--- src/rtl/phase_settle_sequencer_pkg.sv ---
// Shared types and widths for the phase settle sequencer.
// Node value width follows `W (16 unless defined elsewhere).
`ifndef W
`define W 16
`endif

package phase_settle_sequencer_pkg;

    localparam int unsigned NODE_W  = `W;
    localparam int unsigned ITER_W  = 8;
    localparam int unsigned PHASE_W = 32;
    localparam int unsigned QUIET_W = 4;

    typedef enum logic [2:0] {
        IDLE,
        DRIVE,
        SETTLE,
        SAMPLE,
        HALT
    } state_e;

    // Combinational verdict for the iteration currently being solved.
    typedef struct packed {
        logic settle;
        logic cap;
    } settle_status_t;

endpackage

--- src/rtl/phase_settle_sequencer_settle_detector.sv ---
// Quiet-run and iteration counters; reports whether the iteration in
// flight settles the phase or reaches the iteration cap.
module phase_settle_sequencer_settle_detector
    import phase_settle_sequencer_pkg::*;
#(
    parameter int unsigned W           = NODE_W,
    parameter int unsigned THRESH      = 2,
    parameter int unsigned QUIET_ITERS = 3,
    parameter int unsigned MAX_ITER    = 64
) (
    input  logic                eclk,
    input  logic                erst_n,
    input  logic                clear_i,
    input  logic                advance_i,
    input  logic [W-1:0]        delta_abs_i,
    output logic [ITER_W-1:0]   iter_count_o,
    output settle_status_t      status_c_o
);

    logic [ITER_W-1:0]  iter_q;
    logic [ITER_W-1:0]  iter_d;
    logic [ITER_W-1:0]  iter_inc;
    logic [QUIET_W-1:0] quiet_q;
    logic [QUIET_W-1:0] quiet_d;
    logic [QUIET_W-1:0] quiet_inc;
    logic               quiet_now;

    // Saturating iteration count and quiet-run length after this iteration.
    always_comb begin
        quiet_now  = (delta_abs_i <= W'(THRESH));
        iter_inc   = (iter_q == ITER_W'(MAX_ITER)) ? iter_q : iter_q + ITER_W'(1);
        quiet_inc  = quiet_now ? quiet_q + QUIET_W'(1) : '0;

        status_c_o.settle = (quiet_inc == QUIET_W'(QUIET_ITERS));
        status_c_o.cap    = (iter_inc == ITER_W'(MAX_ITER));

        iter_d  = iter_q;
        quiet_d = quiet_q;
        if (clear_i) begin
            iter_d  = '0;
            quiet_d = '0;
        end else if (advance_i) begin
            iter_d  = iter_inc;
            quiet_d = quiet_inc;
        end
    end

    always_ff @(posedge eclk or negedge erst_n) begin
        if (!erst_n) begin
            iter_q  <= '0;
            quiet_q <= '0;
        end else begin
            iter_q  <= iter_d;
            quiet_q <= quiet_d;
        end
    end

    assign iter_count_o = iter_q;

endmodule

--- src/rtl/phase_settle_sequencer.sv ---
// Half-cycle sequencer for the switch-level node network: drive pads, iterate
// until node activity is quiet, sample pads, toggle phi. SETTLE_STATS_EN adds max_iter_seen.
module phase_settle_sequencer
    import phase_settle_sequencer_pkg::*;
#(
    parameter int unsigned W               = NODE_W,
    parameter int unsigned THRESH          = 2,
    parameter int unsigned QUIET_ITERS     = 3,
    parameter int unsigned MAX_ITER        = 64,
    parameter int unsigned HALT_ON_TIMEOUT = 0
) (
    input  logic                eclk,
    input  logic                erst_n,
    input  logic                run,
    input  logic                step,
    input  logic [W-1:0]        delta_abs,
    output logic                solver_en,
    output logic                drive_pads,
    output logic                sample_pads,
    output logic                phi,
    output logic                busy,
    output logic                timeout,
    output logic [ITER_W-1:0]   iter_count,
    output logic [PHASE_W-1:0]  phase_count
`ifdef SETTLE_STATS_EN
    ,
    output logic [ITER_W-1:0]   max_iter_seen
`endif
);

    state_e             state_q;
    logic               solver_en_q;
    logic               drive_pads_q;
    logic               sample_pads_q;
    logic               phi_q;
    logic               busy_q;
    logic               timeout_q;
    logic [PHASE_W-1:0] phase_count_q;
    logic [ITER_W-1:0]  iter_count_w;
    settle_status_t     status;

    phase_settle_sequencer_settle_detector #(
        .W           (W),
        .THRESH      (THRESH),
        .QUIET_ITERS (QUIET_ITERS),
        .MAX_ITER    (MAX_ITER)
    ) u_detector (
        .eclk         (eclk),
        .erst_n       (erst_n),
        .clear_i      (state_q == DRIVE),
        .advance_i    (state_q == SETTLE),
        .delta_abs_i  (delta_abs),
        .iter_count_o (iter_count_w),
        .status_c_o   (status)
    );

    // Strobes are registered against the state being entered, so each one
    // is high exactly for the cycle its state is resident.
    always_ff @(posedge eclk or negedge erst_n) begin
        if (!erst_n) begin
            state_q       <= IDLE;
            solver_en_q   <= 1'b0;
            drive_pads_q  <= 1'b0;
            sample_pads_q <= 1'b0;
            phi_q         <= 1'b0;
            busy_q        <= 1'b0;
            timeout_q     <= 1'b0;
            phase_count_q <= '0;
        end else begin
            solver_en_q   <= 1'b0;
            drive_pads_q  <= 1'b0;
            sample_pads_q <= 1'b0;
            unique case (state_q)
                IDLE: begin
                    if (run || step) begin
                        state_q      <= DRIVE;
                        drive_pads_q <= 1'b1;
                        busy_q       <= 1'b1;
                    end
                end
                DRIVE: begin
                    state_q     <= SETTLE;
                    solver_en_q <= 1'b1;
                end
                SETTLE: begin
                    if (status.settle) begin
                        state_q       <= SAMPLE;
                        sample_pads_q <= 1'b1;
                    end else if (status.cap) begin
                        timeout_q <= 1'b1;
                        if (HALT_ON_TIMEOUT != 0) begin
                            state_q <= HALT;
                            busy_q  <= 1'b0;
                        end else begin
                            state_q       <= SAMPLE;
                            sample_pads_q <= 1'b1;
                        end
                    end else begin
                        solver_en_q <= 1'b1;
                    end
                end
                SAMPLE: begin
                    phi_q         <= ~phi_q;
                    phase_count_q <= phase_count_q + PHASE_W'(1);
                    if (run) begin
                        state_q      <= DRIVE;
                        drive_pads_q <= 1'b1;
                    end else begin
                        state_q <= IDLE;
                        busy_q  <= 1'b0;
                    end
                end
                HALT: begin
                    state_q <= HALT;
                end
                default: begin
                    state_q <= IDLE;
                    busy_q  <= 1'b0;
                end
            endcase
        end
    end

`ifdef SETTLE_STATS_EN
    logic [ITER_W-1:0] max_iter_seen_q;

    // iter_count already holds the finished phase's count while in SAMPLE or HALT.
    always_ff @(posedge eclk or negedge erst_n) begin
        if (!erst_n) begin
            max_iter_seen_q <= '0;
        end else if (((state_q == SAMPLE) || (state_q == HALT)) && (iter_count_w > max_iter_seen_q)) begin
            max_iter_seen_q <= iter_count_w;
        end
    end

    assign max_iter_seen = max_iter_seen_q;
`endif

    assign solver_en   = solver_en_q;
    assign drive_pads  = drive_pads_q;
    assign sample_pads = sample_pads_q;
    assign phi         = phi_q;
    assign busy        = busy_q;
    assign timeout     = timeout_q;
    assign iter_count  = iter_count_w;
    assign phase_count = phase_count_q;

endmodule

--- config.mk ---
export PLATFORM = asap7
export DESIGN_NAME = phase_settle_sequencer
export DESIGN_NICKNAME = d
export VERILOG_FILES = /design/src/rtl/phase_settle_sequencer_pkg.sv /design/src/rtl/phase_settle_sequencer_settle_detector.sv /design/src/rtl/phase_settle_sequencer.sv
export SDC_FILE = /design/constraint.sdc
export NUM_CORES = 1
export LEC_CHECK = 0
export ABC_AREA = 1
export BUFFER_PORTS_ARGS = -buffer_cell BUFx2_ASAP7_75t_R
export CAP_MARGIN = 20
export CELL_PAD_IN_SITES_DETAIL_PLACEMENT = 1
export CELL_PAD_IN_SITES_GLOBAL_PLACEMENT = 1
export CORE_MARGIN = 1.2
export CORE_UTILIZATION = 45
export CORNER = TC
export DETAILED_ROUTE_END_ITERATION = 8
export PLACE_DENSITY = 0.81
export SYNTH_ARGS = -nofsm -noshare
export SYNTH_HDL_FRONTEND = slang
export SYNTH_HIERARCHICAL = 1
export SYNTH_MINIMUM_KEEP_SIZE = 0
export SYNTH_SLANG_ARGS = --single-unit
export TNS_END_PERCENT = 1
--- constraint.sdc ---
# times in ps, capacitances in fF
create_clock -name eclk -period 385 [get_ports eclk]
set_input_delay 19.25 -clock eclk [delete_from_list [all_inputs] [get_ports eclk]]
set_output_delay 19.25 -clock eclk [all_outputs]
set_load 5 [all_outputs]
==> impl_metrics.csv, run 1 <==
group,metric,value,unit
cts,numClockSinks,53,
placement,globalplace.congestion,0.562,
cts,clk_pin_slew_worst_paths,50,ps
timing,fin_crit_sh,85.5,%
synthesis,synth_top_area_share,39.7,%
critical_path,critical-path-max-stage-delay,87,ps
power,powerDensity,7970,nW/um2
layout,n_antenna_cell,0,
synthesis,seq_area_frac_synth,39.7,%
die,initial_utilization,46.8,%
die,die_w,13.0,um
synthesis,yosysTopAreaCell,"DFFASRHQNx1",
cts,cts_setup_buffers,0,
die,die_area,169,um2
synthesis,ys_ff_latch,53,
cts,htree_levels,2,
critical_path,required,432,ps
critical_path,crit_path_start_kind,"flip-flop",
timing,tns,0,ps
die,num_rows,38,
global_routing,grt_max_degree,54,
detailed_routing,antenna_violating_nets_post_route,0,
die,core,108,um2
global_routing,grt_overflow,0,
power,max-vdd-ir-drop,3530,uV
timing,timing.final.crit_period,329,ps
layout,layout-drive-gt1-share,28.9,%
timing,whs,1.09,ps
global_routing,grt_usage,7.22,%
critical_path,crit_type,"reg -> reg",
critical_path,worstSetupPathDepth,9,
timing,clock_skew,6.73,ps
timing,rsz0062_at_grt,"no",
timing,slew-limit-headroom,24.4,%
critical_path,timing.critical_path.mode_cell,"INVx1",
hold_path,hp-class,"in -> async",
die,io_pins,66,
placement,portBuffers,65,
synthesis,yosys-top-cells-area,"DFFASRHQNx1 (40%), NOR2x1 (12%), XOR2x2 (9.8%), NAND2x1 (8.8%), INVx1 (5.8%)",
detailed_routing,wl,955,um
synthesis,synth_warnings,33,
timing,worst_pin_slew,242,ps
critical_path,slowest_stage,"DFFASRHQNx1",
synthesis,syn-instance-count,373,
cts,clock_latency,61,ps
critical_path,critPathBufInv,4,
job,cap_violations,0,
cts,cts-root-buf,"BUFx2",
cts,cts_made_buffers,5,
timing,setup_viol,0,
cts,cts_tree,"done",
timing,drv_slew,0,
status,status,"complete, no violations",
detailed_routing,first_pass_iters,4,
placement,dp_hpwl,781,um
critical_path,reg2regPathDepth,9,
layout,layout_commonest_cell,"BUFx2",
layout,syn_to_final_growth,19.3,%
critical_path,worstPathMaxFanout,7,
cts,cts_buffer_depth,2,
detailed_routing,drc_errors,0,
synthesis,synth_cell_type_count,31,
synthesis,synthesis.area,50.6,um2
detailed_routing,drt_iter0_markers,33,
detailed_routing,vias,3291,
detailed_routing,wl_per_cell,1.66,um
critical_path,arrival,376,ps
layout,nNetsFinal,518,
die,die_y,13.0,um
timing,max_freq,3.04,GHz
global_routing,grt_pass1_wl,1590,um
detailed_routing,viasPerCell,5.72,
power,p_leak,40.7,nW
timing,finalHoldViolCount,0,
critical_path,path_delay_family,"simple AND/OR/NAND/NOR gates",
layout,postLayoutCoreUtil,55.9,%
layout,final_cell_mix,"BUFx2 (74), NOR2x1 (69), INVx1 (67)",
critical_path,timing.critical_path.to_type,"flip-flop",
global_routing,grt_pass1_vias,3441,
synthesis,synth.avg_cell_area,0.136,um2
critical_path,crit_chain,"INVx1 -> OR3x1 -> INVx1 -> INVx2 -> NAND2x2 -> INVx4 -> OR2x2 -> NAND2x1 -> AND3x2",
==> synth_stat cells (all sizes together) <==
library cell	n
NAND2	56
DFFASRHQN	53
AOI21	5
OR3	8
OR2	3
AND2	9
INV	73
NOR3	7
NAND3	13
AO21	9
BUF	3
XOR2	31
OAI21	7
TIEHI	2
OA21	1
AND3	11
AND4	4
NOR2	75
OA22	1
AO32	1
OAI22	1
==> final cells by class <==
cell class	instances	area [um2]
sequential	53	20.1
tie	53	2.32
tap	76	2.22
fill	816	47.7
clock inverter	2	0.160
timing repair buffer	70	5.12
multi-input combinational	242	26.5
inverter	73	3.40
clock buffer	6	0.539
==> metal layers <==
metal	wire length [um]	part of all wire [%]	track usage, %	vias up
M7	0	0	0	-
M6	0	0	0	2
M5	42	4.4	2.36	3
M4	63	6.6	2.22	45
M3	465	49	15.0	114
M2	381	40	15.6	1817
M1	-	-	-	1310
==> sequential cells by signal, indices dropped and copies added, names as in the netlist <==
name                     count
timeout                      1
sample_pads                  1
phi                          1
phase_count                 32
u_detector/quiet_q           4
u_detector/iter_count_o      8
state_q                      3
busy                         1
drive_pads                   1
solver_en                    1
==> where the power goes <==
group / internal, mW / switching (mW) / total (mW)
logic: 0.0812 / 0.150 / 0.232
clock network: 0.0245 / 0.0545 / 0.0790
registers: 0.141 / 0.0291 / 0.170
==> worst paths after layout <==
check	startpoint	endpoint	slack, ps
worst max-delay path	state_q[2]	u_detector/iter_count_o[4]	56
worst min-delay path	erst_n	phase_count[5]	1
worst max register to register	state_q[2]	u_detector/iter_count_o[4]	56
worst min register to register	busy	busy	57
max in group asynchronous	erst_n	timeout	334
min in group eclk	delta_abs[5]	u_detector/quiet_q[0]	4
==> what timing repair did <==
action / CTS / global route
endpoints found under the hold margin: 3 / 0
endpoints found under the setup margin: 0 / 0
hold buffers: 4 / 0
gates resized for setup: 0 / 0
==> kinds of logic (layout without fill, tap and decap cells) <==
kind of cell,Yosys count,after routing,synth area share (%)
buf+inv,76,151,7.70
flops,53,53,39.7
other cells,2,53,0.173
xor+xnor,31,31,9.83
simple gates,186,186,37.2
compound gates,25,25,5.33
==> through the flow <==
stage	setup WS (ps)	power (mW)	instance area (um2)	instances
2_1_floorplan	82.5	0.369	52.8	424
3_3_place_gp	74.4	0.401	59.4	563
3_5_place_dp	63.7	0.406	59.4	563
4_1_cts	56.3	0.485	60.3	575
5_1_grt	40.5	0.502	60.3	575
6_report	55.7	0.481	60.3	575
(Power assumes the default switching activity.)
==> inputs of run 2 (changes only) <==
- PLACE_DENSITY: 0.81 -> 0.82
- SLEW_MARGIN: unset -> 20
- SYNTH_HIERARCHICAL: 1 -> unset
- SYNTH_MINIMUM_KEEP_SIZE: 0 -> unset
==> impl_metrics.csv, run 2 <==
group,metric,value,unit
status,status,"complete, no violations",
layout,fill_cells,772,
detailed_routing,drc_errors,0,
timing,max_freq,3.53,GHz
power,powerDensity,7540,nW/um2
timing,setup_viol,0,
synthesis,ys_ff_latch,53,
power,pwr-share-clk,16.2,%
synthesis,async_flop_share,100,%
die,initial_utilization,46.5,%
global_routing,grt_max_degree,54,
critical_path,critPathBufInv,1,
critical_path,crit_type,"reg -> reg",
synthesis,syn-instance-count,345,
layout,largest_register_ffs,32,
cts,cts_tree,"done",
detailed_routing,vias,3247,
critical_path,worstPathMaxFanout,7,
synthesis,synth_top_area_share,42.6,%
die,core,101,um2
layout,layout-drive-gt1-share,29.6,%
cts,cts_made_buffers,5,
die,num_rows,37,
synthesis,seq_area_frac_synth,42.6,%
power,switching_share,46.2,%
hold_path,hp-class,"in -> reg",
power,max-vdd-ir-drop,4020,uV
layout,syn_to_final_growth,22.3,%
layout,area.sequential,20.1,um2
synthesis,yosysTopAreaCell,"DFFASRHQNx1",
placement,place_area,56.0,um2
timing,finalHoldViolCount,0,
job,cap_violations,0,
power,comb_power_share,47.3,%
placement,dp_slack,109,ps
cts,clk_pin_slew_worst_paths,42,ps
global_routing,grt_pass1_vias,3317,
cts,cts_buffer_depth,2,
detailed_routing,drt_iter0_markers,38,
synthesis,yosys-top-cells-area,"DFFASRHQNx1 (43%), NOR2x1 (10%), XOR2x2 (8.2%), NAND2x1 (6.1%), INVx1 (6.0%)",
detailed_routing,wl,936,um
detailed_routing,viasPerCell,5.90,
cts,numClockSinks,53,
synthesis,synth_most_common_cell,"INVx1",
synthesis,synth_cell_type_count,32,
timing,rsz0062_at_grt,"no",
global_routing,grt_usage,7.37,%
power,p_leak,41.1,nW
critical_path,path_delay_family,"simple AND/OR/NAND/NOR gates",
layout,layout_commonest_cell,"BUFx2",
power,p_int,0.234,mW
critical_path,crit_chain,"NOR2x2 -> NAND3x2 -> NOR2x2 -> NAND2x1 -> NOR2x1 -> INVx1 -> NOR3x1 -> NOR2x1",
power,p_sw,0.201,mW
timing,fin_crit_sh,73.5,%
detailed_routing,antenna_violating_nets_post_route,0,
placement,dp_hpwl,761,um
critical_path,arrival,324,ps
layout,final_cell_area,57.6,um2
placement,portBuffers,65,
critical_path,slowest_stage,"DFFASRHQNx1",
synthesis,synth_ff_type,"DFFASRHQNx1",
timing,timing.final.crit_period,283,ps
cts,clock_latency,60,ps
synthesis,synthesis.area,47.1,um2
timing,clock_skew,7.94,ps
cts,cts-root-buf,"BUFx2",
detailed_routing,first_pass_iters,4,
critical_path,timing.critical_path.to_type,"flip-flop",
timing,setup_ws,102,ps
cts,htree_levels,2,
die,io_pins,66,
power,pwr-share-seq,36.5,%
layout,n_antenna_cell,0,
die,die_w,12.6,um
timing,worst_pin_slew,87.4,ps
critical_path,required,426,ps
synthesis,synth_warnings,1,
critical_path,crit_path_start_kind,"flip-flop",
global_routing,grt_pass1_wl,1560,um
global_routing,grt_overflow,0,
layout,final_cell_mix,"BUFx2 (80), INVx1 (65), NOR2x1 (56)",
critical_path,critical-path-max-stage-delay,88,ps
synthesis,synthTopCellsByCount,"INVx1 (65), NOR2x1 (56), DFFASRHQNx1 (53), NAND2x1 (33), XOR2x2 (24)",
die,die_area,160,um2
timing,drv_slew,0,
synthesis,synth.avg_cell_area,0.137,um2
layout,multi_input_area,23.5,um2
placement,globalplace.congestion,0.522,
die,die_y,12.6,um
layout,nNetsFinal,495,
cts,cts_setup_buffers,0,
timing,slew-limit-headroom,72.7,%
detailed_routing,wl_per_cell,1.70,um
timing,tns,0,ps
[run 2: changes by cell type in the layout (fill, tap and decap cells not counted), moves of 6 or more]
cell	previous run	this run
BUFx2	74	80
NAND2x1	51	33
NAND3x1	11	4
NOR2x1	69	56
OAI21x1	7	13
XOR2x2	31	24
[run 2: timing repair]
action,in CTS,in global routing
gates resized for setup,0,0
endpoints found under the hold margin,2,53
hold buffers,3,4
[run 2: final cells by class]
class	count	area share, %
Tie cell	53	4.02
Timing Repair Buffer	75	10.2
Multi-Input combinational cell	218	40.7
Inverter	69	5.44
Sequential cell	53	34.9
Clock buffer	8	1.01
Tap cell	74	3.74
[run 2: metrics by stage]
stage	hold WS, ps	std cells	total power, mW	utilization, %
floorplan	-1.91	397	0.327	-
detailed placement	55.8	533	0.366	55.2
finish	7.98	550	0.434	56.8
CTS	6.09	544	0.437	56.0
global placement	56.6	533	0.363	55.2
global route	4.12	550	0.454	56.8
[run 2: cell families (layout without fill, tap and decap cells)]
kind of cell    after synthesis  in the layout  synth area share, %
other cells                   1             53               0.0928
buf+inv                      73            152                 7.46
xor+xnor                     28             28                 9.65
compound gates               35             35                 8.11
flops                        53             53                 42.6
simple gates                155            155                 32.1
[run 2: worst min-delay path, delay by kind of cell]
kind,cells,cell delay (ps)
buf+inv,3,40
compound gates,2,29
[run 2: power groups by stage]
stage               clock [mW]  combinational, mW  sequential (mW)
floorplan                    0              0.167            0.160
global placement             0              0.201            0.162
detailed placement           0              0.203            0.163
CTS                     0.0720              0.206            0.159
global route            0.0769              0.217            0.160
finish                  0.0702              0.205            0.159
[run 2: path summary, 6_finish.rpt]
path | start | endpoint | slack (ps) | depth (start not counted)
min in group asynchronous | erst_n | phase_count[20] | 17 | 5
worst max register to register | phase_count[0] | phase_count[28] | 102 | 8
worst min register to register | busy | busy | 54 | 1
max in group asynchronous | erst_n | u_detector.quiet_q[1] | 329 | 5
worst max-delay path | phase_count[0] | phase_count[28] | 102 | 8
worst min-delay path | step | busy | 8 | 5
[run 2: per-layer routing]
layer / vias to the layer above / wire (um) / GRT usage (%)
M1: 1259 / - / -
M2: 1801 / 381 / 16.7
M3: 147 / 444 / 14.8
M4: 40 / 76 / 2.43
M5: 0 / 32 / 2.10
M6: 0 / 0 / 0
M7: - / 0 / 0
